This run uses the IHP SG13G2 PDK with a modified .lib file. The gates' delay, capacitance and power values were changed, so the results differ from those of the original IHP SG13G2. The other PDK files (.lef, .gds, wire RC) are unchanged.

`config.mk`:
```
export PLATFORM = ihp-sg13g2
export DESIGN_NAME = load_store_unit
export DESIGN_NICKNAME = d
export VERILOG_FILES = /design/src/rtl/load_store_unit.sv
export SDC_FILE = /design/constraint.sdc
export NUM_CORES = 1
export LEC_CHECK = 0
export BUFFER_PORTS_ARGS = -buffer_cell sg13g2_buf_2
export CELL_PAD_IN_SITES_DETAIL_PLACEMENT = 1
export CELL_PAD_IN_SITES_GLOBAL_PLACEMENT = 1
export CORE_MARGIN = 20
export CORE_UTILIZATION = 46
export DETAILED_ROUTE_END_ITERATION = 16
export GPL_ROUTABILITY_DRIVEN = 0
export GPL_TIMING_DRIVEN = 0
export LIB_FILES = /design/modified/sg13g2_stdcell_typ_1p20V_25C.lib
export PLACE_DENSITY_LB_ADDON = 0.1
export REMOVE_ABC_BUFFERS = 1
export SYNTH_ARGS = -nofsm -noshare
export SYNTH_HDL_FRONTEND = slang
export SYNTH_SLANG_ARGS = --single-unit
```
`constraint.sdc`:
```
create_clock -name clk -period 1.6 [get_ports clk]
set_input_delay 0.24 -clock clk [delete_from_list [all_inputs] [get_ports clk]]
set_output_delay 0.24 -clock clk [all_outputs]
set_load 0.01 [all_outputs]
```
`src/rtl/load_store_unit.sv`:
```
// RV32I load/store unit between the MEM stage and a word-wide data memory.
// Sub-word stores use a registered read-modify-write; misaligned or illegal requests never reach memory.
module load_store_unit #(
    parameter int unsigned AW = 32,
    parameter int unsigned DW = 32
) (
    input  logic          clk,
    input  logic          rst,
    input  logic          req_valid,
    output logic          req_ready,
    input  logic          req_store,
    input  logic [2:0]    req_funct3,
    input  logic [AW-1:0] req_adr,
    input  logic [DW-1:0] req_wdata,
    output logic          resp_valid,
    output logic          resp_err,
    output logic [DW-1:0] resp_rdata,
    output logic [AW-1:0] memAdr,
    output logic [DW-1:0] writeData,
    output logic          memWrite,
    input  logic [DW-1:0] readData
);

    localparam int unsigned SHIFT_W = 5;

    typedef enum logic [2:0] {IDLE, LOAD, READ, WRITE, DONE} lsuState;

    lsuState       state;
    logic          storeQ;
    logic [2:0]    funct3Q;
    logic [AW-1:0] adrQ;
    logic [DW-1:0] wdataQ;
    logic          memWriteQ;

    logic               accept;
    logic               reqErr;
    logic [SHIFT_W-1:0] laneShift;
    logic [DW-1:0]      loadShifted;
    logic [DW-1:0]      loadData;
    logic [DW-1:0]      storeMask;
    logic [DW-1:0]      mergedWord;

    assign accept      = req_valid & req_ready;
    assign memAdr      = {adrQ[AW-1:2], 2'b00};
    // A write pending in the reset cycle must not reach memory.
    assign memWrite    = memWriteQ & ~rst;
    assign laneShift   = {adrQ[1:0], 3'b000};
    assign loadShifted = readData >> laneShift;
    assign mergedWord  = (readData & ~storeMask) | ((wdataQ << laneShift) & storeMask);

    // Alignment and funct3 legality of the incoming request.
    always_comb begin
        reqErr = 1'b1;
        case (req_funct3)
            3'b000:  reqErr = 1'b0;
            3'b100:  reqErr = req_store;
            3'b001:  reqErr = req_adr[0];
            3'b101:  reqErr = req_store | req_adr[0];
            3'b010:  reqErr = |req_adr[1:0];
            default: reqErr = 1'b1;
        endcase
    end

    always_comb begin
        loadData = '0;
        case (funct3Q)
            3'b000:  loadData = {{24{loadShifted[7]}}, loadShifted[7:0]};
            3'b100:  loadData = {24'h0, loadShifted[7:0]};
            3'b001:  loadData = {{16{loadShifted[15]}}, loadShifted[15:0]};
            3'b101:  loadData = {16'h0, loadShifted[15:0]};
            3'b010:  loadData = readData;
            default: loadData = '0;
        endcase
    end

    always_comb begin
        storeMask = '1;
        case (funct3Q[1:0])
            2'b00:   storeMask = DW'(32'h0000_00FF) << laneShift;
            2'b01:   storeMask = DW'(32'h0000_FFFF) << laneShift;
            default: storeMask = '1;
        endcase
    end

    always_ff @(posedge clk) begin
        if (rst) begin
            state      <= IDLE;
            req_ready  <= 1'b1;
            resp_valid <= 1'b0;
            resp_err   <= 1'b0;
            resp_rdata <= '0;
            memWriteQ  <= 1'b0;
            writeData  <= '0;
            storeQ     <= 1'b0;
            funct3Q    <= '0;
            adrQ       <= '0;
            wdataQ     <= '0;
        end else begin
            case (state)
                IDLE: begin
                    if (accept) begin
                        storeQ    <= req_store;
                        funct3Q   <= req_funct3;
                        adrQ      <= req_adr;
                        wdataQ    <= req_wdata;
                        req_ready <= 1'b0;
                        if (reqErr) begin
                            state      <= DONE;
                            resp_valid <= 1'b1;
                            resp_err   <= 1'b1;
                            resp_rdata <= '0;
                        end else if (!req_store) begin
                            state <= LOAD;
                        end else if (req_funct3 == 3'b010) begin
                            state     <= WRITE;
                            memWriteQ <= 1'b1;
                            writeData <= req_wdata;
                        end else begin
                            state <= READ;
                        end
                    end
                end
                LOAD: begin
                    state      <= DONE;
                    resp_valid <= 1'b1;
                    resp_rdata <= storeQ ? '0 : loadData;
                end
                // The merged word is captured here and written in WRITE.
                READ: begin
                    state     <= WRITE;
                    memWriteQ <= 1'b1;
                    writeData <= mergedWord;
                end
                WRITE: begin
                    state      <= DONE;
                    memWriteQ  <= 1'b0;
                    writeData  <= '0;
                    resp_valid <= 1'b1;
                    resp_rdata <= '0;
                end
                DONE: begin
                    state      <= IDLE;
                    resp_valid <= 1'b0;
                    resp_err   <= 1'b0;
                    req_ready  <= 1'b1;
                end
                default: begin
                    state     <= IDLE;
                    req_ready <= 1'b1;
                end
            endcase
        end
    end

endmodule

```
`ihp-sg13g2_excerpts/config.mk`:
```
# Excerpt of ihp-sg13g2/config.mk
# A value set with ?= is a default, which the design's own settings replace.
export DONT_USE_CELLS += \
sg13g2_lgcp_1 \
sg13g2_sighold \
sg13g2_slgcp_1 \
sg13g2_dfrbp_2
export IO_PLACER_V ?= Metal2
export IO_PLACER_H ?= Metal3
export CORE_MARGIN ?= 17.5
export PLACE_DENSITY ?= 0.65
export MIN_ROUTING_LAYER    ?= Metal2
export MAX_ROUTING_LAYER    ?= Metal5
```
`ihp-sg13g2_excerpts/tech.lef`:
```
# Excerpt of ihp-sg13g2/lef/sg13g2_tech.lef
LAYER Metal1
  TYPE ROUTING ;
  DIRECTION HORIZONTAL ;
  PITCH 0.42 ;
  WIDTH 0.16 ;
END Metal1
LAYER Metal2
  TYPE ROUTING ;
  DIRECTION VERTICAL ;
  PITCH 0.48 ;
  WIDTH 0.20 ;
END Metal2
LAYER Metal3
  TYPE ROUTING ;
  DIRECTION HORIZONTAL ;
  PITCH 0.42 ;
  WIDTH 0.20 ;
END Metal3
LAYER Metal4
  TYPE ROUTING ;
  DIRECTION VERTICAL ;
  PITCH 0.48 ;
  WIDTH 0.20 ;
END Metal4
LAYER Metal5
  TYPE ROUTING ;
  DIRECTION HORIZONTAL ;
  PITCH 0.42 ;
  WIDTH 0.20 ;
END Metal5
# Excerpt of ihp-sg13g2/lef/sg13g2_stdcell.lef
SITE CoreSite
  CLASS CORE ;
  SIZE 0.48 BY 3.78 ;
END CoreSite
```
`ihp-sg13g2_excerpts/setRC.tcl`:
```
# Excerpt of ihp-sg13g2/setRC.tcl
# Resistance in kohm and capacitance in pF, per um of wire. Final timing uses extracted values instead.
set_layer_rc -layer Metal2 -resistance 2.53519E-03 -capacitance 1.69121E-04
set_layer_rc -layer Metal3 -resistance 1.54329E-03 -capacitance 1.82832E-04
set_layer_rc -layer Metal4 -resistance 6.31424E-04 -capacitance 1.66454E-04
set_layer_rc -layer Metal5 -resistance 6.84051E-04 -capacitance 8.57431E-05
set_wire_rc -signal -resistance 2.07259E-03 -capacitance 1.73072E-04
set_wire_rc -clock -resistance 2.48603E-03 -capacitance 1.44812E-04
```
`ihp-sg13g2_excerpts/modified/cells.lib`:
```
/* Modified .lib (not the original IHP SG13G2 values) */
/* An excerpt, not the whole library; the values are the modified ones that the flow read. Cells:
   for some kinds of gate, the type with the most total area after synthesis of the first run. Some
   cells of the worst setup path after layout of the first run are included. Delay tables are given
   for some arcs of that path, cut to the rows and columns near its slews and loads. Where several
   tables fit an arc's edges, the slowest sets its delay; tables that set no delay on this path are
   left out. Further tables are examples, with their first few index points only. Other cells,
   attributes and tables are omitted. */
/* /design/modified/sg13g2_stdcell_typ_1p20V_25C.lib (modified) */
library (sg13g2_stdcell_typ_1p20V_25C) {
  delay_model : table_lookup;
  capacitive_load_unit (1,pf);
  leakage_power_unit : "1pW";
  time_unit : "1ns";
  voltage_unit : "1V";
  input_threshold_pct_fall : 50;
  input_threshold_pct_rise : 50;
  nom_voltage : 1.2;
  output_threshold_pct_fall : 50;
  output_threshold_pct_rise : 50;
  slew_lower_threshold_pct_fall : 20;
  slew_lower_threshold_pct_rise : 20;
  slew_upper_threshold_pct_fall : 80;
  slew_upper_threshold_pct_rise : 80;
  power_lut_template (POWER_7x7ds1) {
    variable_1 : input_transition_time;
    variable_2 : total_output_net_capacitance;
  }
  lu_table_template (TIMING_DELAY_7x7ds1) {
    variable_1 : input_net_transition;
    variable_2 : total_output_net_capacitance;
  }
  power_lut_template (passive_POWER_7x1ds1) {
    variable_1 : input_transition_time;
  }
  cell (sg13g2_a21oi_1) {
    area : 9.072;
    cell_leakage_power : 228.954;
    pin (Y) {
      direction : "output";
      function : "!((A1*A2)+B1)";
      internal_power () {
        related_pin : "B1";
        rise_power (POWER_7x7ds1) {
          index_1 ("0.0186, 0.0966, 0.174");
          index_2 ("0.001, 0.0234, 0.039");
          values ( \
            "0.00176382, 0.00211574, 0.00208328", \
            "0.00171707, 0.00192001, 0.00195778", \
            "0.00183819, 0.0018598, 0.0019066" \
          );
        }
      }
    }
    pin (A1) {
      direction : "input";
      capacitance : 0.00256183;
    }
    pin (A2) {
      direction : "input";
      capacitance : 0.00259207;
    }
    pin (B1) {
      direction : "input";
      capacitance : 0.00244655;
    }
  }
  cell (sg13g2_a221oi_1) {
    area : 14.5152;
    pin (Y) {
      direction : "output";
      function : "!((A1*A2)+(B1*B2)+C1)";
      timing () {
        related_pin : "A2";
        timing_sense : negative_unate;
        timing_type : combinational;
        when : "(A1 * B1 * !B2 * !C1)";
        cell_rise (TIMING_DELAY_7x7ds1) {
          index_1 ("0.0186, 0.0966, 0.174");
          index_2 ("0.001, 0.0234, 0.039");
          values ( \
            "0.0794761, 0.213247, 0.305191", \
            "0.099755, 0.234368, 0.326451", \
            "0.113531, 0.250059, 0.342288" \
          );
        }
      }
    }
    pin (A1) {
      direction : "input";
      capacitance : 0.00252157;
    }
    pin (A2) {
      direction : "input";
      capacitance : 0.0025521;
    }
    pin (B1) {
      direction : "input";
      capacitance : 0.00248585;
    }
    pin (B2) {
      direction : "input";
      capacitance : 0.0025675;
    }
    pin (C1) {
      direction : "input";
      capacitance : 0.00242752;
    }
  }
  cell (sg13g2_and2_1) {
    area : 9.072;
    cell_leakage_power : 257.331;
    pin (X) {
      direction : "output";
      function : "(A*B)";
      timing () {
        related_pin : "B";
        timing_sense : positive_unate;
        timing_type : combinational;
        cell_fall (TIMING_DELAY_7x7ds1) {
          index_1 ("0.0966, 0.174");
          index_2 ("0.001, 0.0234, 0.039");
          values ( \
            "0.0720508, 0.114713, 0.140758", \
            "0.0894379, 0.133097, 0.159232" \
          );
        }
      }
    }
    pin (A) {
      direction : "input";
      capacitance : 0.00272054;
    }
    pin (B) {
      direction : "input";
      capacitance : 0.00271365;
    }
  }
  cell (sg13g2_buf_1) {
    area : 7.2576;
    cell_leakage_power : 132.38;
    pin (X) {
      direction : "output";
      function : "A";
      timing () {
        related_pin : "A";
        timing_sense : positive_unate;
        timing_type : combinational;
        cell_fall (TIMING_DELAY_7x7ds1) {
          index_1 ("0.0186, 0.0966, 0.174, 0.3294");
          index_2 ("0.001, 0.0234, 0.039, 0.0648");
          values ( \
            "0.0347809, 0.0712081, 0.0942308, 0.132111", \
            "0.0564177, 0.0938098, 0.116876, 0.154787", \
            "0.0695779, 0.107886, 0.131025, 0.169036", \
            "0.0875985, 0.128429, 0.151504, 0.189558" \
          );
        }
      }
    }
    pin (A) {
      direction : "input";
      capacitance : 0.00244446;
    }
  }
  cell (sg13g2_dfrbpq_1) {
    area : 48.9888;
    cell_leakage_power : 949.56;
    pin (Q) {
      direction : "output";
      function : "IQ";
      timing () {
        related_pin : "CLK";
        timing_sense : non_unate;
        timing_type : rising_edge;
        cell_fall (TIMING_DELAY_7x7ds1) {
          index_1 ("0.0186, 0.0966, 0.174");
          index_2 ("0.001, 0.0234");
          values ( \
            "0.0771425, 0.104559", \
            "0.095947, 0.123426", \
            "0.108589, 0.136053" \
          );
        }
      }
    }
    pin (CLK) {
      direction : "input";
      capacitance : 0.00321283;
      internal_power () {
        rise_power (passive_POWER_7x1ds1) {
          index_1 ("0.0186, 0.0966");
          values ( \
            "0.0124829, 0.0120464" \
          );
        }
      }
    }
    pin (D) {
      direction : "input";
      capacitance : 0.00164676;
    }
    pin (RESET_B) {
      direction : "input";
      capacitance : 0.00590053;
    }
    ff (IQ,IQN) {
      clear : "RESET_B'";
      clocked_on : "CLK";
      next_state : "D";
    }
  }
  cell (sg13g2_inv_1) {
    area : 5.4432;
    cell_leakage_power : 134.827;
    pin (Y) {
      direction : "output";
      function : "!(A)";
      timing () {
        related_pin : "A";
        timing_sense : negative_unate;
        timing_type : combinational;
        cell_rise (TIMING_DELAY_7x7ds1) {
          index_1 ("0.0186, 0.0966");
          index_2 ("0.001, 0.0234, 0.039");
          values ( \
            "0.0180969, 0.0747093, 0.112761", \
            "0.0350534, 0.112094, 0.151661" \
          );
        }
      }
    }
    pin (A) {
      direction : "input";
      capacitance : 0.00306817;
    }
  }
  cell (sg13g2_mux2_1) {
    area : 18.144;
    cell_leakage_power : 487.751;
    pin (X) {
      direction : "output";
      function : "(!S*A0)+(S*A1)";
      timing () {
        related_pin : "A0";
        timing_sense : positive_unate;
        timing_type : combinational;
        cell_rise (TIMING_DELAY_7x7ds1) {
          index_1 ("0.0186, 0.0966, 0.174");
          index_2 ("0.001, 0.0234, 0.039");
          values ( \
            "0.0404365, 0.076582, 0.0993018", \
            "0.0586134, 0.0949291, 0.117698", \
            "0.0709826, 0.107755, 0.130598" \
          );
        }
      }
    }
    pin (A0) {
      direction : "input";
      capacitance : 0.00342008;
    }
    pin (A1) {
      direction : "input";
      capacitance : 0.00354807;
    }
    pin (S) {
      direction : "input";
      capacitance : 0.00621188;
    }
  }
  cell (sg13g2_nand2_1) {
    area : 7.2576;
    cell_leakage_power : 147.867;
    pin (Y) {
      direction : "output";
      function : "!(A*B)";
      internal_power () {
        related_pin : "B";
        rise_power (POWER_7x7ds1) {
          index_1 ("0.0186, 0.0966");
          index_2 ("0.001, 0.0234, 0.039");
          values ( \
            "0.00151534, 0.00162995, 0.00161078", \
            "0.00139683, 0.0015242, 0.00152824" \
          );
        }
      }
    }
    pin (A) {
      direction : "input";
      capacitance : 0.00259734;
    }
    pin (B) {
      direction : "input";
      capacitance : 0.00268031;
    }
  }
  cell (sg13g2_nand4_1) {
    area : 10.8864;
    pin (Y) {
      direction : "output";
      function : "!(A*B*C*D)";
      timing () {
        related_pin : "D";
        timing_sense : negative_unate;
        timing_type : combinational;
        cell_fall (TIMING_DELAY_7x7ds1) {
          index_1 ("0.0186, 0.0966");
          index_2 ("0.039, 0.0648");
          values ( \
            "0.222395, 0.339604", \
            "0.239479, 0.357162" \
          );
        }
      }
    }
    pin (A) {
      direction : "input";
      capacitance : 0.00258393;
    }
    pin (B) {
      direction : "input";
      capacitance : 0.00270931;
    }
    pin (C) {
      direction : "input";
      capacitance : 0.00272616;
    }
    pin (D) {
      direction : "input";
      capacitance : 0.00269941;
    }
  }
  cell (sg13g2_nor2_1) {
    area : 7.2576;
    cell_leakage_power : 137.653;
    pin (Y) {
      direction : "output";
      function : "!(A+B)";
    }
    pin (A) {
      direction : "input";
      capacitance : 0.00301027;
    }
    pin (B) {
      direction : "input";
      capacitance : 0.00288987;
    }
  }
  cell (sg13g2_nor2b_1) {
    area : 9.072;
    pin (Y) {
      direction : "output";
      function : "!(A+!B_N)";
      timing () {
        related_pin : "A";
        timing_sense : negative_unate;
        timing_type : combinational;
        cell_rise (TIMING_DELAY_7x7ds1) {
          index_1 ("0.0186, 0.0966, 0.174");
          index_2 ("0.001, 0.0234, 0.039");
          values ( \
            "0.0215464, 0.102534, 0.157536", \
            "0.035535, 0.12405, 0.179122", \
            "0.0430759, 0.144449, 0.20039" \
          );
        }
      }
    }
    pin (A) {
      direction : "input";
      capacitance : 0.00289425;
    }
    pin (B_N) {
      direction : "input";
      capacitance : 0.00224327;
    }
  }
  cell (sg13g2_o21ai_1) {
    area : 9.072;
    cell_leakage_power : 151.968;
    pin (Y) {
      direction : "output";
      function : "!((A1+A2)*B1)";
      timing () {
        related_pin : "A1";
        timing_sense : negative_unate;
        timing_type : combinational;
        cell_rise (TIMING_DELAY_7x7ds1) {
          index_1 ("0.0186, 0.0966, 0.174");
          index_2 ("0.001, 0.0234, 0.039");
          values ( \
            "0.0421101, 0.140885, 0.20852", \
            "0.0600694, 0.1613, 0.229113", \
            "0.0717469, 0.178772, 0.246833" \
          );
        }
      }
    }
    pin (A1) {
      direction : "input";
      capacitance : 0.00414701;
    }
    pin (A2) {
      direction : "input";
      capacitance : 0.00410894;
    }
    pin (B1) {
      direction : "input";
      capacitance : 0.00394784;
    }
  }
  cell (sg13g2_or2_1) {
    area : 9.072;
    cell_leakage_power : 156.257;
    pin (X) {
      direction : "output";
      function : "(A+B)";
      timing () {
        related_pin : "A";
        timing_sense : positive_unate;
        timing_type : combinational;
        cell_rise (TIMING_DELAY_7x7ds1) {
          index_1 ("0.0186, 0.0966, 0.174");
          index_2 ("0.001, 0.0234");
          values ( \
            "0.0377657, 0.0819685", \
            "0.0626654, 0.107219", \
            "0.078723, 0.123859" \
          );
        }
      }
    }
    pin (A) {
      direction : "input";
      capacitance : 0.00246875;
    }
    pin (B) {
      direction : "input";
      capacitance : 0.00229712;
    }
  }
  cell (sg13g2_tiehi) {
    area : 7.2576;
    cell_leakage_power : 144.004;
    pin (L_HI) {
      direction : "output";
      function : "1";
    }
  }
  cell (sg13g2_xor2_1) {
    area : 14.5152;
    cell_leakage_power : 253.199;
    pin (X) {
      direction : "output";
      function : "(A^B)";
      timing () {
        related_pin : "A";
        timing_sense : non_unate;
        timing_type : combinational;
        cell_rise (TIMING_DELAY_7x7ds1) {
          index_1 ("0.0186, 0.0966");
          index_2 ("0.001, 0.0234, 0.039");
          values ( \
            "0.0311249, 0.101054, 0.148947", \
            "0.04629, 0.118597, 0.166646" \
          );
        }
      }
    }
    pin (A) {
      direction : "input";
      capacitance : 0.00712413;
    }
    pin (B) {
      direction : "input";
      capacitance : 0.00636816;
    }
  }
}
```
(results with the modified .lib)
Word-level counts from Yosys, hierarchy flattened. Cells that the tools add are included.

Shift-type cells: 4. Equal/unequal tests: 18. Reductions and logical operators: 17. Bitwise gates (word level): 9. Multiplexer cells: 28.

Operators with widths (count): $mux 32 (7); $pmux 32 s3 (2); $pmux 32 s5 (1); $and 32x32->32 (2); $pmux 32 s2 (1); $not 32->32 (1); $or 32x32->32 (1); $shl 16x5->32 const A (1); $shl 32x5->32 (1); $shl 8x5->32 const A (1); $shr 32x5->16 (1); $eq 3x3->1 const B (5); $eq 3x2->1 const B (4); $ne 2x2->1 const B (5); $eq 3x1->1 const B (3); $logic_not 3->1 (3); $pmux 3 s3 (1); $reduce_and 3->1 (3); $reduce_bool 3->1 (3); $mux 1 (8); $mux 3 (2); $pmux 1 s3 (2); $pmux 1 s5 (1); $reduce_and 5->1 (1); 11 further kinds (16).

Word-level logic and storage cells: 87. Output and inout port bits: 100. Bits of input ports: 103. Register bits after elaboration: 139.

Depth between registers and ports, before layout. Gate-level depths: netlist of the first run.

Depth in word-level cells: 6. Mapped depth: 9. Depth with buffers taken out: 5.

Worst setup path before layout of the first run. No wires, ideal clock.

Path kind: input port to flip-flop. Start: input port req_funct3[0]. End: register writeData[23]. Cell stages on the path: 7. Slack: 0.820 ns. Library setup time: 0.065 ns. Buffers on the path: 3. Data required time: 1.535 ns. Data arrival time: 0.715 ns. Path through: nor4_2 > nand4_1 > buf_4 > and2_1 > buf_4 > buf_4 > a221oi_1.

Word-level cells in the longest chain between the ends: 4. Elaborated cells on any way between the ends: 9. Classes of those cells: 6 x eq/ne; 1 x mux; 2 x reduce/logical.

RTL lines: start: declaration (line 12) `input logic [2:0] req_funct3,`; $eq 3x2->1 (tied with other cells) (line 54, 114); $pmux 1 s5 (line 54) `case (req_funct3)`; $ne 2x2->1 (no source line); $reduce_and 5->1 (no source line) (*); end signal: assignment (line 117) `writeData <= req_wdata;`; end signal: assignment (line 132) `writeData <= mergedWord;`; end: declaration (line 19) `output logic [DW-1:0] writeData,`.

Mark *: on every way between the ends. The rest lies on a longest branch, timed or not. A chain may end at the register's enable or synchronous reset.

Final worst setup path of the first run.
Start: register state[2]. End: register writeData[26].

Word-level cells in the longest chain between the ends: 3. Elaborated cells on any way between the ends: 10. Classes of those cells: 6 x eq/ne; 1 x mux; 3 x reduce/logical.

RTL lines: start: declaration (line 28) `lsuState state;`; start signal: assignment (line 87) `state <= IDLE;`; start signal: assignment (line 108) `state <= DONE;`; start signal: assignment (line 113) `state <= LOAD;`; $eq 3x2->1 or $logic_not 3->1 (tied branches) (line 99) `case (state)`; $reduce_bool 3->1 (no source line) or $ne 2x2->1 (tied branches); $reduce_and 5->1 (no source line).

Several ways; a longest one is shown, not always the timed one.

The excerpt's cells in the synthesized netlist of the first run.
Cells by type: dfrbpq_1 (count 139, area 6809.4 µm²); nand2_1 (count 169, area 1226.5 µm²); a21oi_1 (count 103, area 934.4 µm²); a221oi_1 (count 54, area 783.8 µm²); mux2_1 (count 33, area 598.8 µm²); buf_1 (count 69, area 500.8 µm²); o21ai_1 (count 44, area 399.2 µm²); inv_1 (count 46, area 250.4 µm²); nor2_1 (count 32, area 232.2 µm²); nand4_1 (count 12, area 130.6 µm²); nor2b_1 (count 14, area 127.0 µm²); and2_1 (count 13, area 117.9 µm²); xor2_1 (count 1, area 14.5 µm²); or2_1 (count 1, area 9.1 µm²); tiehi (count 1, area 7.3 µm²); other types (20) (count 156, area 1699.2 µm²); total (count 887, area 13841.2 µm²).

Worst setup path after layout of the first run, arc by arc. With extracted wires. A load is pins plus wire; the timer also models wire resistance, so a delay can differ from the table's value at that load.

Path kind: flip-flop to flip-flop. Clock arrival at the launching flip-flop: 0.2381 ns.

Arc by arc: dfrbpq_1 (pins CLK -> Q, transitions rise -> fall, input wire delay 0.0000 ns, slew at the input 0.0170 ns, fanout 3, load 0.0175 pF, cell delay 0.0968 ns, output arrival 0.3349 ns); buf_1 (pins A -> X, transitions fall -> fall, input wire delay 0.0003 ns, slew at the input 0.0309 ns, fanout 8, load 0.0389 pF, cell delay 0.0974 ns, output arrival 0.4325 ns); nor2b_1 (pins A -> Y, transitions fall -> rise, input wire delay 0.0005 ns, slew at the input 0.0828 ns, fanout 1, load 0.0042 pF, cell delay 0.0455 ns, output arrival 0.4785 ns); nand4_1 (pins D -> Y, transitions rise -> fall, input wire delay 0.0000 ns, slew at the input 0.0387 ns, fanout 4, load 0.0395 pF, cell delay 0.2279 ns, output arrival 0.7065 ns); buf_1 (pins A -> X, transitions fall -> fall, input wire delay 0.0010 ns, slew at the input 0.2607 ns, fanout 8, load 0.0612 pF, cell delay 0.1744 ns, output arrival 0.8819 ns); buf_1 (pins A -> X, transitions fall -> fall, input wire delay 0.0004 ns, slew at the input 0.1283 ns, fanout 8, load 0.0563 pF, cell delay 0.1471 ns, output arrival 1.0294 ns); and2_1 (pins B -> X, transitions fall -> fall, input wire delay 0.0020 ns, slew at the input 0.1181 ns, fanout 3, load 0.0182 pF, cell delay 0.1096 ns, output arrival 1.1409 ns); buf_1 (pins A -> X, transitions fall -> fall, input wire delay 0.0001 ns, slew at the input 0.0493 ns, fanout 4, load 0.0315 pF, cell delay 0.0914 ns, output arrival 1.2325 ns); buf_1 (pins A -> X, transitions fall -> fall, input wire delay 0.0010 ns, slew at the input 0.0682 ns, fanout 8, load 0.0485 pF, cell delay 0.1220 ns, output arrival 1.3555 ns); a221oi_1 (pins A2 -> Y, transitions fall -> rise, input wire delay 0.0008 ns, slew at the input 0.1021 ns, fanout 1, load 0.0048 pF, cell delay 0.1238 ns, output arrival 1.4801 ns).

Data arrival time: 1.4801 ns. Data required time: 1.7760 ns. Slack: 0.2959 ns.

(results with the modified .lib)
==> results by group, run 1 <==
Synth
  • Multiplexer area fraction after synthesis: 4.60%
  • Largest family of logic cells by synthesized area: simple AND/OR/NAND/NOR gates
  • Synth top area share: 49.2%
  • Xor and xnor area share after synthesis: 0.105%
  • Top cells by area, synth: dfrbpq_1, nand2_1, a21oi_1
  • Most frequent cell after synthesis: nand2_1
  • Complex-gate fraction of the synthesized area: 18.1%
  • Unique masters post-synth: 35
  • Seq/Total Area, Yosys: 49.2%
  • #FFs+latches synth: 139
  • Mean Syn Cell Area: 15.6 um^2
  • Netlist Area Pre-Place: 0.0138 mm^2
  • Main synth FF type: dfrbpq_1
  • Synth area leader: dfrbpq_1
  • Mapped Cells: 887
  • Most frequent cells after synthesis: nand2_1, dfrbpq_1, a21oi_1
  • Simple-Gate Fraction of Synth Area: 18.9%
  • Ys Warns: 1

STA
  • WHS: 0.0900 ns
  • Final worst setup slack: 0.296 ns
  • Worst Skew: 0.0191 ns
  • Max-fanout violation count: 1
  • Final Max Slew Viols: 0
  • Min Tclk post-route: 1.30 ns
  • Max_slew headroom: 77.1%
  • Fmax: 0.767 GHz
  • RSZ-0062 raised after global routing: false
  • Final Cycle Share: 81.5%
  • Hold Vio Cnt, Final: 0
  • Setup Viol. Count Final: 0
  • Worst-Margin Slew: 0.574 ns

Setup path
  • Worst EP arrival: 1.48 ns
  • WS Path Type: reg2reg
  • CP required: 1.78 ns
  • CP Depth: 9
  • Top cell by count, worst path: buf_1
  • Cell Chain, Critical Path: buf_1 -> nor2b_1 -> nand4_1 -> buf_1 -> buf_1 -> and2_1 -> buf_1 -> buf_1 -> a221oi_1
  • Delay-heaviest family, CP: buffers and inverters
  • R2R depth: 9
  • Largest stage delay on the critical path: 0.23 ns
  • Worst path slowest cell: nand4_1
  • Crit path max fanout: 8
  • CP Launch Type: flip-flop
  • CP Capture Type: flip-flop
  • Buf/Inv on CP: 5

Floorplan
  • Core area: 0.0295 mm^2
  • Tapcells: 0
  • Die X: 213 um
  • Die area: 0.0456 mm^2
  • Die H: 213 um
  • Row cnt: 45
  • Initial Util: 47.0%
  • Ports: 203

Route
  • Routed via count: 7644
  • Routed wire length: 41200 um
  • WL Metal2: 21700 um
  • Routed len/inst: 32.1 um
  • DR pass1 iterations: 5
  • Residual DRC: 0
  • Top Metal Used: Metal5
  • Iteration-0 DRC Markers: 406
  • Metal3 WL: 18200 um
  • Detail Route Antenna Nets: 0
  • Vias per cell: 5.95
  • Metal4 wire length: 1300 um

Placement
  • Port Buf Inserts: 200
  • Dpl cells: 1224
  • Hpwl dp: 32700 um
  • Pre-CTS setup slack: 0.0739 ns

Clock tree
  • Clock tree buffer depth: 3
  • CTS tree: done
  • CTS Buf Count: 49
  • # Post-CTS Setup Buffers: 0
  • Hold-fix buffers, CTS: 0
  • CTS root buffer: buf_8
  • Clock sink count: 139
  • Clock Latency Late Sink: 0.25 ns
  • Gates resized, CTS repair: 0
  • Htree depth: 5
  • Clock-pin slew on the worst setup and hold paths: 0.02 ns

GRT
  • Global-route wire length before repair: 60700 um
  • Total Routing Usage GR: 12.0%
  • Largest net degree at the start of global routing: 17
  • Grt ovf: 0
  • Initial antenna violation count: 0
  • Vias in the first global route: 7952

Cells and area
  • Ratio of cells with drive above 1 in the final layout: 20.1%
  • Nets: 1378
  • Diode count: 0
  • Layout area overhead: 30.3%
  • Post-Layout Cell Count: 1284
  • Fillers: 2053

Pwr
  • LEAKAGE: 1480 nW
  • Pwr Density: 583 mW/mm^2
  • Max IR drop VDD: 9.31 mV
  • Overall Power: 10.5 mW

Min path
  • Worst Hold Path Cells: 3
  • HP Class: in2reg

Outcome
  • Status: finished, violations left
  • Failing checks: fanout limit

Job
  • Number of max-cap violations: 0
worst min-delay path, delay by kind of cell:
family          cells  cell delay (ns)
simple gates        1             0.02
buf+inv             1             0.04
compound gates      1             0.03
sequential cells by signal, summed over array words and instances (netlist names):
name,cells
resp_err,1
storeQ,1
funct3Q,3
state,3
resp_rdata,32
adrQ,32
memWriteQ,1
req_ready,1
wdataQ,32
resp_valid,1
writeData,32
cells by family after synthesis:
family,Yosys count
AOI/OAI and AO/OA,235
xor gates and xnor gates,1
buffers and inverters,158
DFF,139
muxes,34
other,2
and+or+nand+nor,318
per-layer routing:
layer	up-vias	global-route usage, %
Metal4	2	0.0392
Metal2	3644	30.5
Metal3	197	18.8
Metal5	-	0
Metal1	3801	-
where the power goes:
| part | switching (mW) | total (mW) | internal (mW) |
|---|---|---|---|
| clock network | 1.41 | 3.78 | 2.36 |
| registers | 0.0809 | 5.71 | 5.63 |
| logic | 0.677 | 1.03 | 0.352 |
| total | 2.17 | 10.5 | 8.34 |
layout make-up:
type | count | area, um^2 | area share, %
Clock buffer | 49 | 1500 | 8.34
Clock inverter | 11 | 59.9 | 0.332
Inverter | 47 | 258 | 1.43
Multi-Input combinational cell | 588 | 5770 | 32.0
Sequential cell | 139 | 6810 | 37.8
Tie cell | 141 | 1020 | 5.67
Timing Repair Buffer | 309 | 2610 | 14.4
layout by cell type (no fill, tap or decap), types with 32 or more instances in the layout:
master and n:
a221oi_1 54, dfrbpq_1 139, nand2_1 169, tiehi 139
o21ai_1 44, buf_1 109, buf_2 200, nor2_1 32
mux2_1 33, a21oi_1 103, buf_8 33, inv_1 57
through the flow:
step | cell area, um^2 | TNS, ns | utilization (%)
3_5_place_dp | 16500 | 0 | 55.9
5_1_grt | 18000 | 0 | 61.2
2_1_floorplan | 13900 | 0 | -
4_1_cts | 18000 | 0 | 61.2
3_3_place_gp | 15700 | -13.50 | 53.2
6_report | 18000 | 0 | 61.2
worst paths after layout:
path	start	end	slack [ns]
setup / recovery	state[2]$_SDFFE_PP0P_	writeData[26]$_SDFFE_PP0P_	0.30
hold / removal	req_adr[2]	adrQ[2]$_SDFFE_PP0P_	0.09
setup reg to reg	state[2]$_SDFFE_PP0P_	writeData[26]$_SDFFE_PP0P_	0.30
hold reg to reg	resp_rdata[1]$_SDFFE_PP0P_	resp_rdata[1]$_SDFFE_PP0P_	0.14
(Power assumes the default switching activity.)
==> run 2, diff against run 1 <==
Settings changed: ABC_AREA from default to 1, CORE_UTILIZATION 46 to 43.
Clock period 1.6 ns to 1.3 ns, I/O delays scaled along.
(results with the modified .lib)
==> run 2 against run 1 <==
The flow still finishes with violations (fanout limit). Register-to-register slack lost 0.25 ns. First-iteration DRC count shrank 13%. Utilization shrank 4.7 points. Sequential cell count is the same. Area after synthesis grew 9.6%. Clock skew shrank 0.013 ns. Clock-buffer cell count is the same. Critical path depth grew 6. Largest cell class unchanged. Highest routed layer is now Metal4.
==> results by group, run 2 <==
Synth
  • Mean Syn Cell Area: 14.2 um^2 (was 15.6 um^2)
  • Seq/Total Area, Yosys: 44.9% (was 49.2%)
  • Mapped Cells: 1071 (was 887)
  • Unique masters post-synth: 26 (was 35)
  • Main synth FF type: dfrbpq_1 (unchanged)
  • Netlist Area Pre-Place: 0.0152 mm^2 (was 0.0138 mm^2)
  • Most frequent cell after synthesis: nand2_1 (unchanged)
  • Most frequent cells after synthesis: nand2_1, dfrbpq_1, o21ai_1 (was nand2_1, dfrbpq_1, a21oi_1)
  • #FFs+latches synth: 139 (unchanged)
  • Synth area leader: dfrbpq_1 (unchanged)
  • Synth top area share: 44.9% (was 49.2%)
  • Ys Warns: 1 (unchanged)
  • Top cells by area, synth: dfrbpq_1, nand2_1, o21ai_1 (was dfrbpq_1, nand2_1, a21oi_1)

Clock tree
  • CTS tree: done (unchanged)
  • CTS root buffer: buf_8 (unchanged)
  • CTS Buf Count: 49 (unchanged)
  • Htree depth: 5 (unchanged)
  • Clock sink count: 139 (unchanged)
  • Hold-fix buffers, CTS: 0 (unchanged)
  • Clock-pin slew on the worst setup and hold paths: 0.02 ns (about the same)
  • Clock Latency Late Sink: 0.24 ns (was 0.25 ns)
  • Clock tree buffer depth: 3 (unchanged)

Setup path
  • R2r setup slk: 0.04 ns (was 0.30 ns)
  • R2R Path Start: adrQ[1]$_SDFFE_PP0P_ (was state[2]$_SDFFE_PP0P_)
  • WS Path Type: reg2reg (unchanged)
  • R2R depth: 15 (was 9)
  • Worst path slowest cell: dfrbpq_1 (was nand4_1)
  • Reg-to-reg endpoint: resp_rdata[27]$_SDFFE_PP0P_ (was writeData[26]$_SDFFE_PP0P_)
  • Worst Setup EP: resp_rdata[27]$_SDFFE_PP0P_ (was writeData[26]$_SDFFE_PP0P_)
  • CP required: 1.48 ns (was 1.78 ns)
  • Worst EP arrival: 1.43 ns (was 1.48 ns)
  • Crit path max fanout: 8 (unchanged)
  • Top cell by count, worst path: buf_2 (was buf_1)
  • Largest stage delay on the critical path: 0.13 ns (was 0.23 ns)
  • Cell Chain, Critical Path: buf_4 -> buf_2 -> buf_2 -> inv_2 -> buf_2 -> nor2_2 -> buf_4 -> nand2_1 -> nand3_1 -> nand3_1 -> buf_2 -> buf_2 -> nand3_1 -> nand2_1 -> a21oi_1 (was buf_1 -> nor2b_1 -> nand4_1 -> buf_1 -> buf_1 -> and2_1 -> buf_1 -> buf_1 -> a221oi_1)
  • Critical Path Source: adrQ[1]$_SDFFE_PP0P_ (was state[2]$_SDFFE_PP0P_)
  • CP Launch Type: flip-flop (unchanged)
  • CP Capture Type: flip-flop (unchanged)

STA
  • Hold Vio Cnt, Final: 0 (unchanged)
  • Fmax: 0.796 GHz (was 0.767 GHz)
  • Max-fanout violation count: 1 (unchanged)
  • Setup Viol. Count Final: 0 (unchanged)
  • Final Max Slew Viols: 0 (unchanged)
  • Max_slew headroom: 89.9% (was 77.1%)
  • Worst-Margin Slew: 0.254 ns (was 0.574 ns)
  • Setup TNS: 0 ns (unchanged)
  • Min Tclk post-route: 1.26 ns (was 1.30 ns)
  • Final worst setup slack: 0.0437 ns (was 0.296 ns)
  • Final Cycle Share: 96.6% (was 81.5%)
  • Worst Skew: 0.00569 ns (was 0.0191 ns)
  • WHS: 0.0760 ns (was 0.0900 ns)

GRT
  • GR Util Metal3: 17.9% (was 18.8%)
  • Global-route wire length before repair: 64500 um (was 60700 um)
  • Metal4 Usage GRT: 0.391% (was 0.0392%)
  • Gr busiest metal: Metal2 (unchanged)
  • Vias in the first global route: 8488 (was 7952)
  • Initial antenna violation count: 0 (unchanged)
  • Largest net degree at the start of global routing: 17 (unchanged)
  • Total Routing Usage GR: 11.2% (was 12.0%)
  • Grt ovf: 0 (unchanged)
  • Global Route Metal2 Usage: 27.8% (was 30.5%)

Outcome
  • Status: finished, violations left (unchanged)
  • Failing checks: fanout limit (unchanged)

Route
  • WL Metal2: 23000 um (was 21700 um)
  • Residual DRC: 0 (unchanged)
  • Detail Route Antenna Nets: 0 (unchanged)
  • Routed len/inst: 29.8 um (was 32.1 um)
  • Vias per cell: 5.53 (was 5.95)
  • Iteration-0 DRC Markers: 352 (was 406)
  • Metal4 wire length: 1340 um (was 1300 um)
  • Routed via count: 8188 (was 7644)
  • Routed wire length: 44100 um (was 41200 um)
  • Metal3 WL: 19700 um (was 18200 um)
  • DR pass1 iterations: 5 (unchanged)

Cells and area
  • Register Area: 0.00681 mm^2 (unchanged)
  • Commonest non-fill, non-tap cell in the layout: buf_2 (unchanged)
  • Layout area overhead: 26.4% (was 30.3%)
  • Diode count: 0 (unchanged)
  • Fillers: 2454 (was 2053)
  • Final Core Density: 56.5% (was 61.2%)
  • Nets: 1574 (was 1378)
  • Ratio of cells with drive above 1 in the final layout: 24.9% (was 20.1%)
  • Multi-input logic area: 0.00650 mm^2 (was 0.00577 mm^2)
  • Most frequent cells in the layout: buf_2, nand2_1, dfrbpq_1, tiehi, o21ai_1 (was buf_2, nand2_1, dfrbpq_1, tiehi, buf_1)

Job
  • Number of max-cap violations: 0 (unchanged)

Floorplan
  • Initial Util: 44.7% (was 47.0%)
  • Die X: 228 um (was 213 um)
  • Die area: 0.0519 mm^2 (was 0.0456 mm^2)
  • Tapcells: 0 (unchanged)
  • Ports: 203 (unchanged)
  • Row cnt: 48 (was 45)
  • Core area: 0.0340 mm^2 (was 0.0295 mm^2)
  • Die H: 228 um (was 213 um)

Pwr
  • Overall Power: 14.5 mW (was 10.5 mW)
  • LEAKAGE: 1950 nW (was 1480 nW)
  • Max IR drop VDD: 11.2 mV (was 9.31 mV)
  • Pwr Density: 754 mW/mm^2 (was 583 mW/mm^2)

Placement
  • Pre-CTS setup slack: -0.382 ns (was 0.0739 ns)
  • Hpwl dp: 35400 um (was 32700 um)
  • Port Buf Inserts: 200 (unchanged)

Min path
  • HP Class: in2reg (unchanged)
-- run 2: where the power goes --
group	switching [mW]	total, mW	internal [mW]
Clock	1.77	4.68	2.91
Combinational	1.64	2.38	0.738
Sequential	0.175	7.41	7.24
Total	3.58	14.5	10.9
-- run 2: layout make-up --
class                   count  share of cell area (%)
clock buffers              49                    7.84
inverters                  83                    2.62
multi-input cells         735                    33.9
flip-flops and latches    139                    35.5
repair buffers            322                    14.5
tie cells                 141                    5.34
clock inverters            11                   0.312
-- run 2: worst max-delay path: cells and delay by family (launching register included) --
| kind | cells | cell delay (ns) |
|---|---|---|
| flip-flops | 1 | 0.13 |
| AND/OR/NAND/NOR | 6 | 0.28 |
| buffers and inverters | 8 | 0.72 |
| AO/OA/AOI/OAI | 1 | 0.05 |
-- run 2: worst min-delay path by stage --
stage	slack, ns	end	start	cells after the start
3_3_place_gp	0.14	writeData[0]$_SDFFE_PP0P_	writeData[0]$_SDFFE_PP0P_	2
5_1_grt	0.05	state[1]$_SDFFE_PP0P_	req_store	3
3_5_place_dp	0.15	writeData[6]$_SDFFE_PP0P_	writeData[6]$_SDFFE_PP0P_	2
4_1_cts	0.05	state[1]$_SDFFE_PP0P_	req_store	3
2_1_floorplan	0.14	wdataQ[24]$_SDFFE_PP0P_	wdataQ[24]$_SDFFE_PP0P_	2
6_report	0.08	state[1]$_SDFFE_PP0P_	req_store	3
-- run 2: routing by layer --
layer / vias to the layer above / part of all wire (%)
Metal3: 147 / 45
Metal1: 4241 / -
Metal4: 0 / 3.0
Metal2: 3800 / 52
Metal5: - / 0
-- run 2: timing repair --
| action | 4_1_cts | 5_1_grt |
|---|---|---|
| gates resized for setup | 19 | 5 |
| setup buffers | 0 | 4 |
| endpoints found under the hold margin | 0 | 0 |
| pin swaps | 0 | 2 |
| setup endpoints to repair | 53 | 33 |
-- run 2: per-stage QoR --
step | instances | cell area [um^2]
floorplan | 1098 | 14800
global placement | 1298 | 16700
detailed placement | 1417 | 17500
CTS | 1476 | 19100
global route | 1480 | 19200
finish | 1480 | 19200
-- run 2: cells by family (layout without fill, tap and decap cells) --
logic type | count (synthesis) | after routing | synth area share (%)
simple gates | 460 | 460 | 26.1
compound gates | 275 | 275 | 16.8
buf+inv | 195 | 465 | 12.2
flops | 139 | 139 | 44.9
other cells | 2 | 141 | 0.0957
==> run 3, diff against run 2 <==
Settings changed: CORE_ASPECT_RATIO from default to 1.5, SETUP_SLACK_MARGIN from default to 0.5.
(results with the modified .lib)
==> run 3 against run 2 <==
The run still ends with fanout limit unresolved. Setup slack better by 0.42 ns. Maximum frequency is 50% higher. Design area is 11% higher. Critical path type unchanged. Critical path depth is 1 higher. Largest power group unchanged. Power is 5.1% higher.
==> results by group, run 3 (same netlist as run 2, synthesis figures left out) <==
Cells and area
  • Nets: 1648 (was 1574)
  • Ratio of cells with drive above 1 in the final layout: 33.4% (was 24.9%)
  • Fillers: 2397 (was 2454)
  • Layout area overhead: 40.2% (was 26.4%)
  • Commonest non-fill, non-tap cell in the layout: buf_2 (unchanged)
  • Diode count: 0 (unchanged)
  • Most frequent cells in the layout: buf_2, nand2_1, tiehi, dfrbpq_1, o21ai_1 (was buf_2, nand2_1, dfrbpq_1, tiehi, o21ai_1)
  • Post-Layout Cell Count: 1554 (was 1480)

Floorplan
  • Ports: 203 (unchanged)
  • Die X: 193 um (was 228 um)
  • Tapcells: 0 (unchanged)
  • Die area: 0.0522 mm^2 (was 0.0519 mm^2)
  • Die H: 270 um (was 228 um)
  • Initial Util: 43.7% (was 44.7%)
  • Row cnt: 60 (was 48)
  • Core area: 0.0347 mm^2 (was 0.0340 mm^2)

STA
  • Max-fanout violation count: 1 (unchanged)
  • Min Tclk post-route: 0.839 ns (was 1.26 ns)
  • Worst Skew: 0.0246 ns (was 0.00569 ns)
  • Worst-Margin Slew: 0.222 ns (was 0.254 ns)
  • Fmax: 1.19 GHz (was 0.796 GHz)
  • Final Max Slew Viols: 0 (unchanged)
  • Setup Viol. Count Final: 0 (unchanged)
  • RSZ-0062 raised after global routing: true
  • Max_slew headroom: 91.1% (was 89.9%)
  • Hold Vio Cnt, Final: 0 (unchanged)
  • Setup TNS: 0 ns (unchanged)
  • WHS: 0.0726 ns (was 0.0760 ns)
  • Final Cycle Share: 64.5% (was 96.6%)

Route
  • Routed len/inst: 30.9 um (was 29.8 um)
  • Residual DRC: 0 (unchanged)
  • Routed wire length: 48000 um (was 44100 um)
  • Routed via count: 8987 (was 8188)
  • Vias per cell: 5.78 (was 5.53)
  • DR pass1 iterations: 5 (unchanged)
  • Detail Route Antenna Nets: 0 (unchanged)
  • Iteration-0 DRC Markers: 543 (was 352)

Placement
  • Port Buf Inserts: 200 (unchanged)
  • Dpl cells: 1415 (was 1417)
  • Hpwl dp: 34400 um (was 35400 um)

Clock tree
  • Clock-pin slew on the worst setup and hold paths: 0.02 ns (about the same)
  • Htree depth: 5 (unchanged)
  • CTS Buf Count: 49 (unchanged)
  • Clock Latency Late Sink: 0.25 ns (was 0.24 ns)
  • Clock tree buffer depth: 3 (unchanged)
  • CTS root buffer: buf_8 (unchanged)
  • CTS tree: done (unchanged)
  • Clock sink count: 139 (unchanged)

Setup path
  • Reg-to-reg endpoint: writeData[19]$_SDFFE_PP0P_ (was resp_rdata[27]$_SDFFE_PP0P_)
  • R2r setup slk: 0.46 ns (was 0.04 ns)
  • CP Capture Type: flip-flop (unchanged)
  • Worst path slowest cell: dfrbpq_2 (was dfrbpq_1)
  • Worst EP arrival: 1.03 ns (was 1.43 ns)
  • Largest stage delay on the critical path: 0.11 ns (was 0.13 ns)
  • CP Launch Type: flip-flop (unchanged)
  • R2R depth: 16 (was 15)
  • WS Path Type: reg2reg (unchanged)
  • R2R Path Start: state[1]$_SDFFE_PP0P_ (was adrQ[1]$_SDFFE_PP0P_)
  • Crit path max fanout: 8 (unchanged)
  • Top cell by count, worst path: buf_16 (was buf_2)
  • Cell Chain, Critical Path: inv_4 -> nor2_2 -> inv_8 -> buf_16 -> buf_16 -> nand2_2 -> buf_8 -> buf_16 -> nand2_2 -> buf_8 -> buf_8 -> buf_16 -> buf_16 -> nand2b_1 -> nand2_2 -> nor2_2 (was buf_4 -> buf_2 -> buf_2 -> inv_2 -> buf_2 -> nor2_2 -> buf_4 -> nand2_1 -> nand3_1 -> nand3_1 -> buf_2 -> buf_2 -> nand3_1 -> nand2_1 -> a21oi_1)
  • CP required: 1.49 ns (was 1.48 ns)

GRT
  • Initial antenna violation count: 0 (unchanged)
  • Vias in the first global route: 8802 (was 8488)
  • Largest net degree at the start of global routing: 17 (unchanged)
  • Global-route wire length before repair: 64700 um (was 64500 um)
  • Total Routing Usage GR: 11.2% (about the same)
  • Grt ovf: 0 (unchanged)

Pwr
  • Pwr Density: 715 mW/mm^2 (was 754 mW/mm^2)
  • Max IR drop VDD: 20.4 mV (was 11.2 mV)
  • Overall Power: 15.2 mW (was 14.5 mW)
  • LEAKAGE: 1790 nW (was 1950 nW)

Min path
  • HP Class: in2reg (unchanged)
  • Hold Path End: adrQ[15]$_SDFFE_PP0P_ (was state[1]$_SDFFE_PP0P_)
  • HP Start: req_adr[15] (was req_store)
  • Worst Hold Path Cells: 3 (unchanged)

Outcome
  • Failing checks: fanout limit (unchanged)
  • Status: finished, violations left (unchanged)

Job
  • Number of max-cap violations: 0 (unchanged)
==> run 3: where the power goes <==
group / switching, mW / internal, mW
clock network: 1.81 / 2.91
logic: 1.89 / 1.18
registers: 0.181 / 7.24
==> run 3: area by class of cell <==
type / instances / area (um^2) / area share (%)
clock buffer: 49 / 1500 / 7.07
sequential: 139 / 6810 / 32.1
timing repair buffer: 396 / 4520 / 21.3
tie: 141 / 1020 / 4.81
clock inverter: 11 / 59.9 / 0.282
multi-input combinational: 735 / 6800 / 32.0
inverter: 83 / 533 / 2.51
==> run 3: worst max-delay path: cells and delay by family, from the launching register on <==
family / cells / cell delay, ns
AND/OR/NAND/NOR: 6 / 0.23
buffers and inverters: 10 / 0.44
flip-flops: 1 / 0.11
==> run 3: repair_timing <==
action                                 CTS  global route
hold buffers                             0            11
setup buffers                           28            40
pin swaps                               13            58
resized for setup                      129           133
setup endpoints to repair              123           116
endpoints found under the hold margin    0            10
==> run 3: metal layers <==
metal / routed length [um] / vias up / track usage, %
Metal1: - / 4395 / -
Metal2: 24500 / 4239 / 27.6
Metal3: 20100 / 353 / 17.4
Metal4: 3380 / 0 / 0.892
Metal5: 0 / - / 0
==> run 3: per-stage QoR <==
step | setup slack [ns] | instance area [um^2] | util, %
2_1_floorplan | -0.304 | 14800 | -
3_3_place_gp | -1.19 | 16700 | 47.9
6_report | 0.461 | 21300 | 61.2
3_5_place_dp | -0.177 | 17500 | 50.4
4_1_cts | 0.493 | 20000 | 57.6
5_1_grt | 0.367 | 21300 | 61.2
==> run 3: worst max path at each step <==
stage	from	endpoint	slack [ns]	cells past startpoint
finish	state[1]$_SDFFE_PP0P_	writeData[19]$_SDFFE_PP0P_	0.46	16
global route	adrQ[0]$_SDFFE_PP0P_	resp_rdata[21]$_SDFFE_PP0P_	0.37	14
CTS	state[1]$_SDFFE_PP0P_	writeData[17]$_SDFFE_PP0P_	0.49	14
detailed placement	state[1]$_SDFFE_PP0P_	writeData[19]$_SDFFE_PP0P_	-0.18	14
global placement	req_valid	funct3Q[2]$_SDFFE_PP0P_	-1.19	6
floorplan	req_valid	adrQ[0]$_SDFFE_PP0P_	-0.30	5
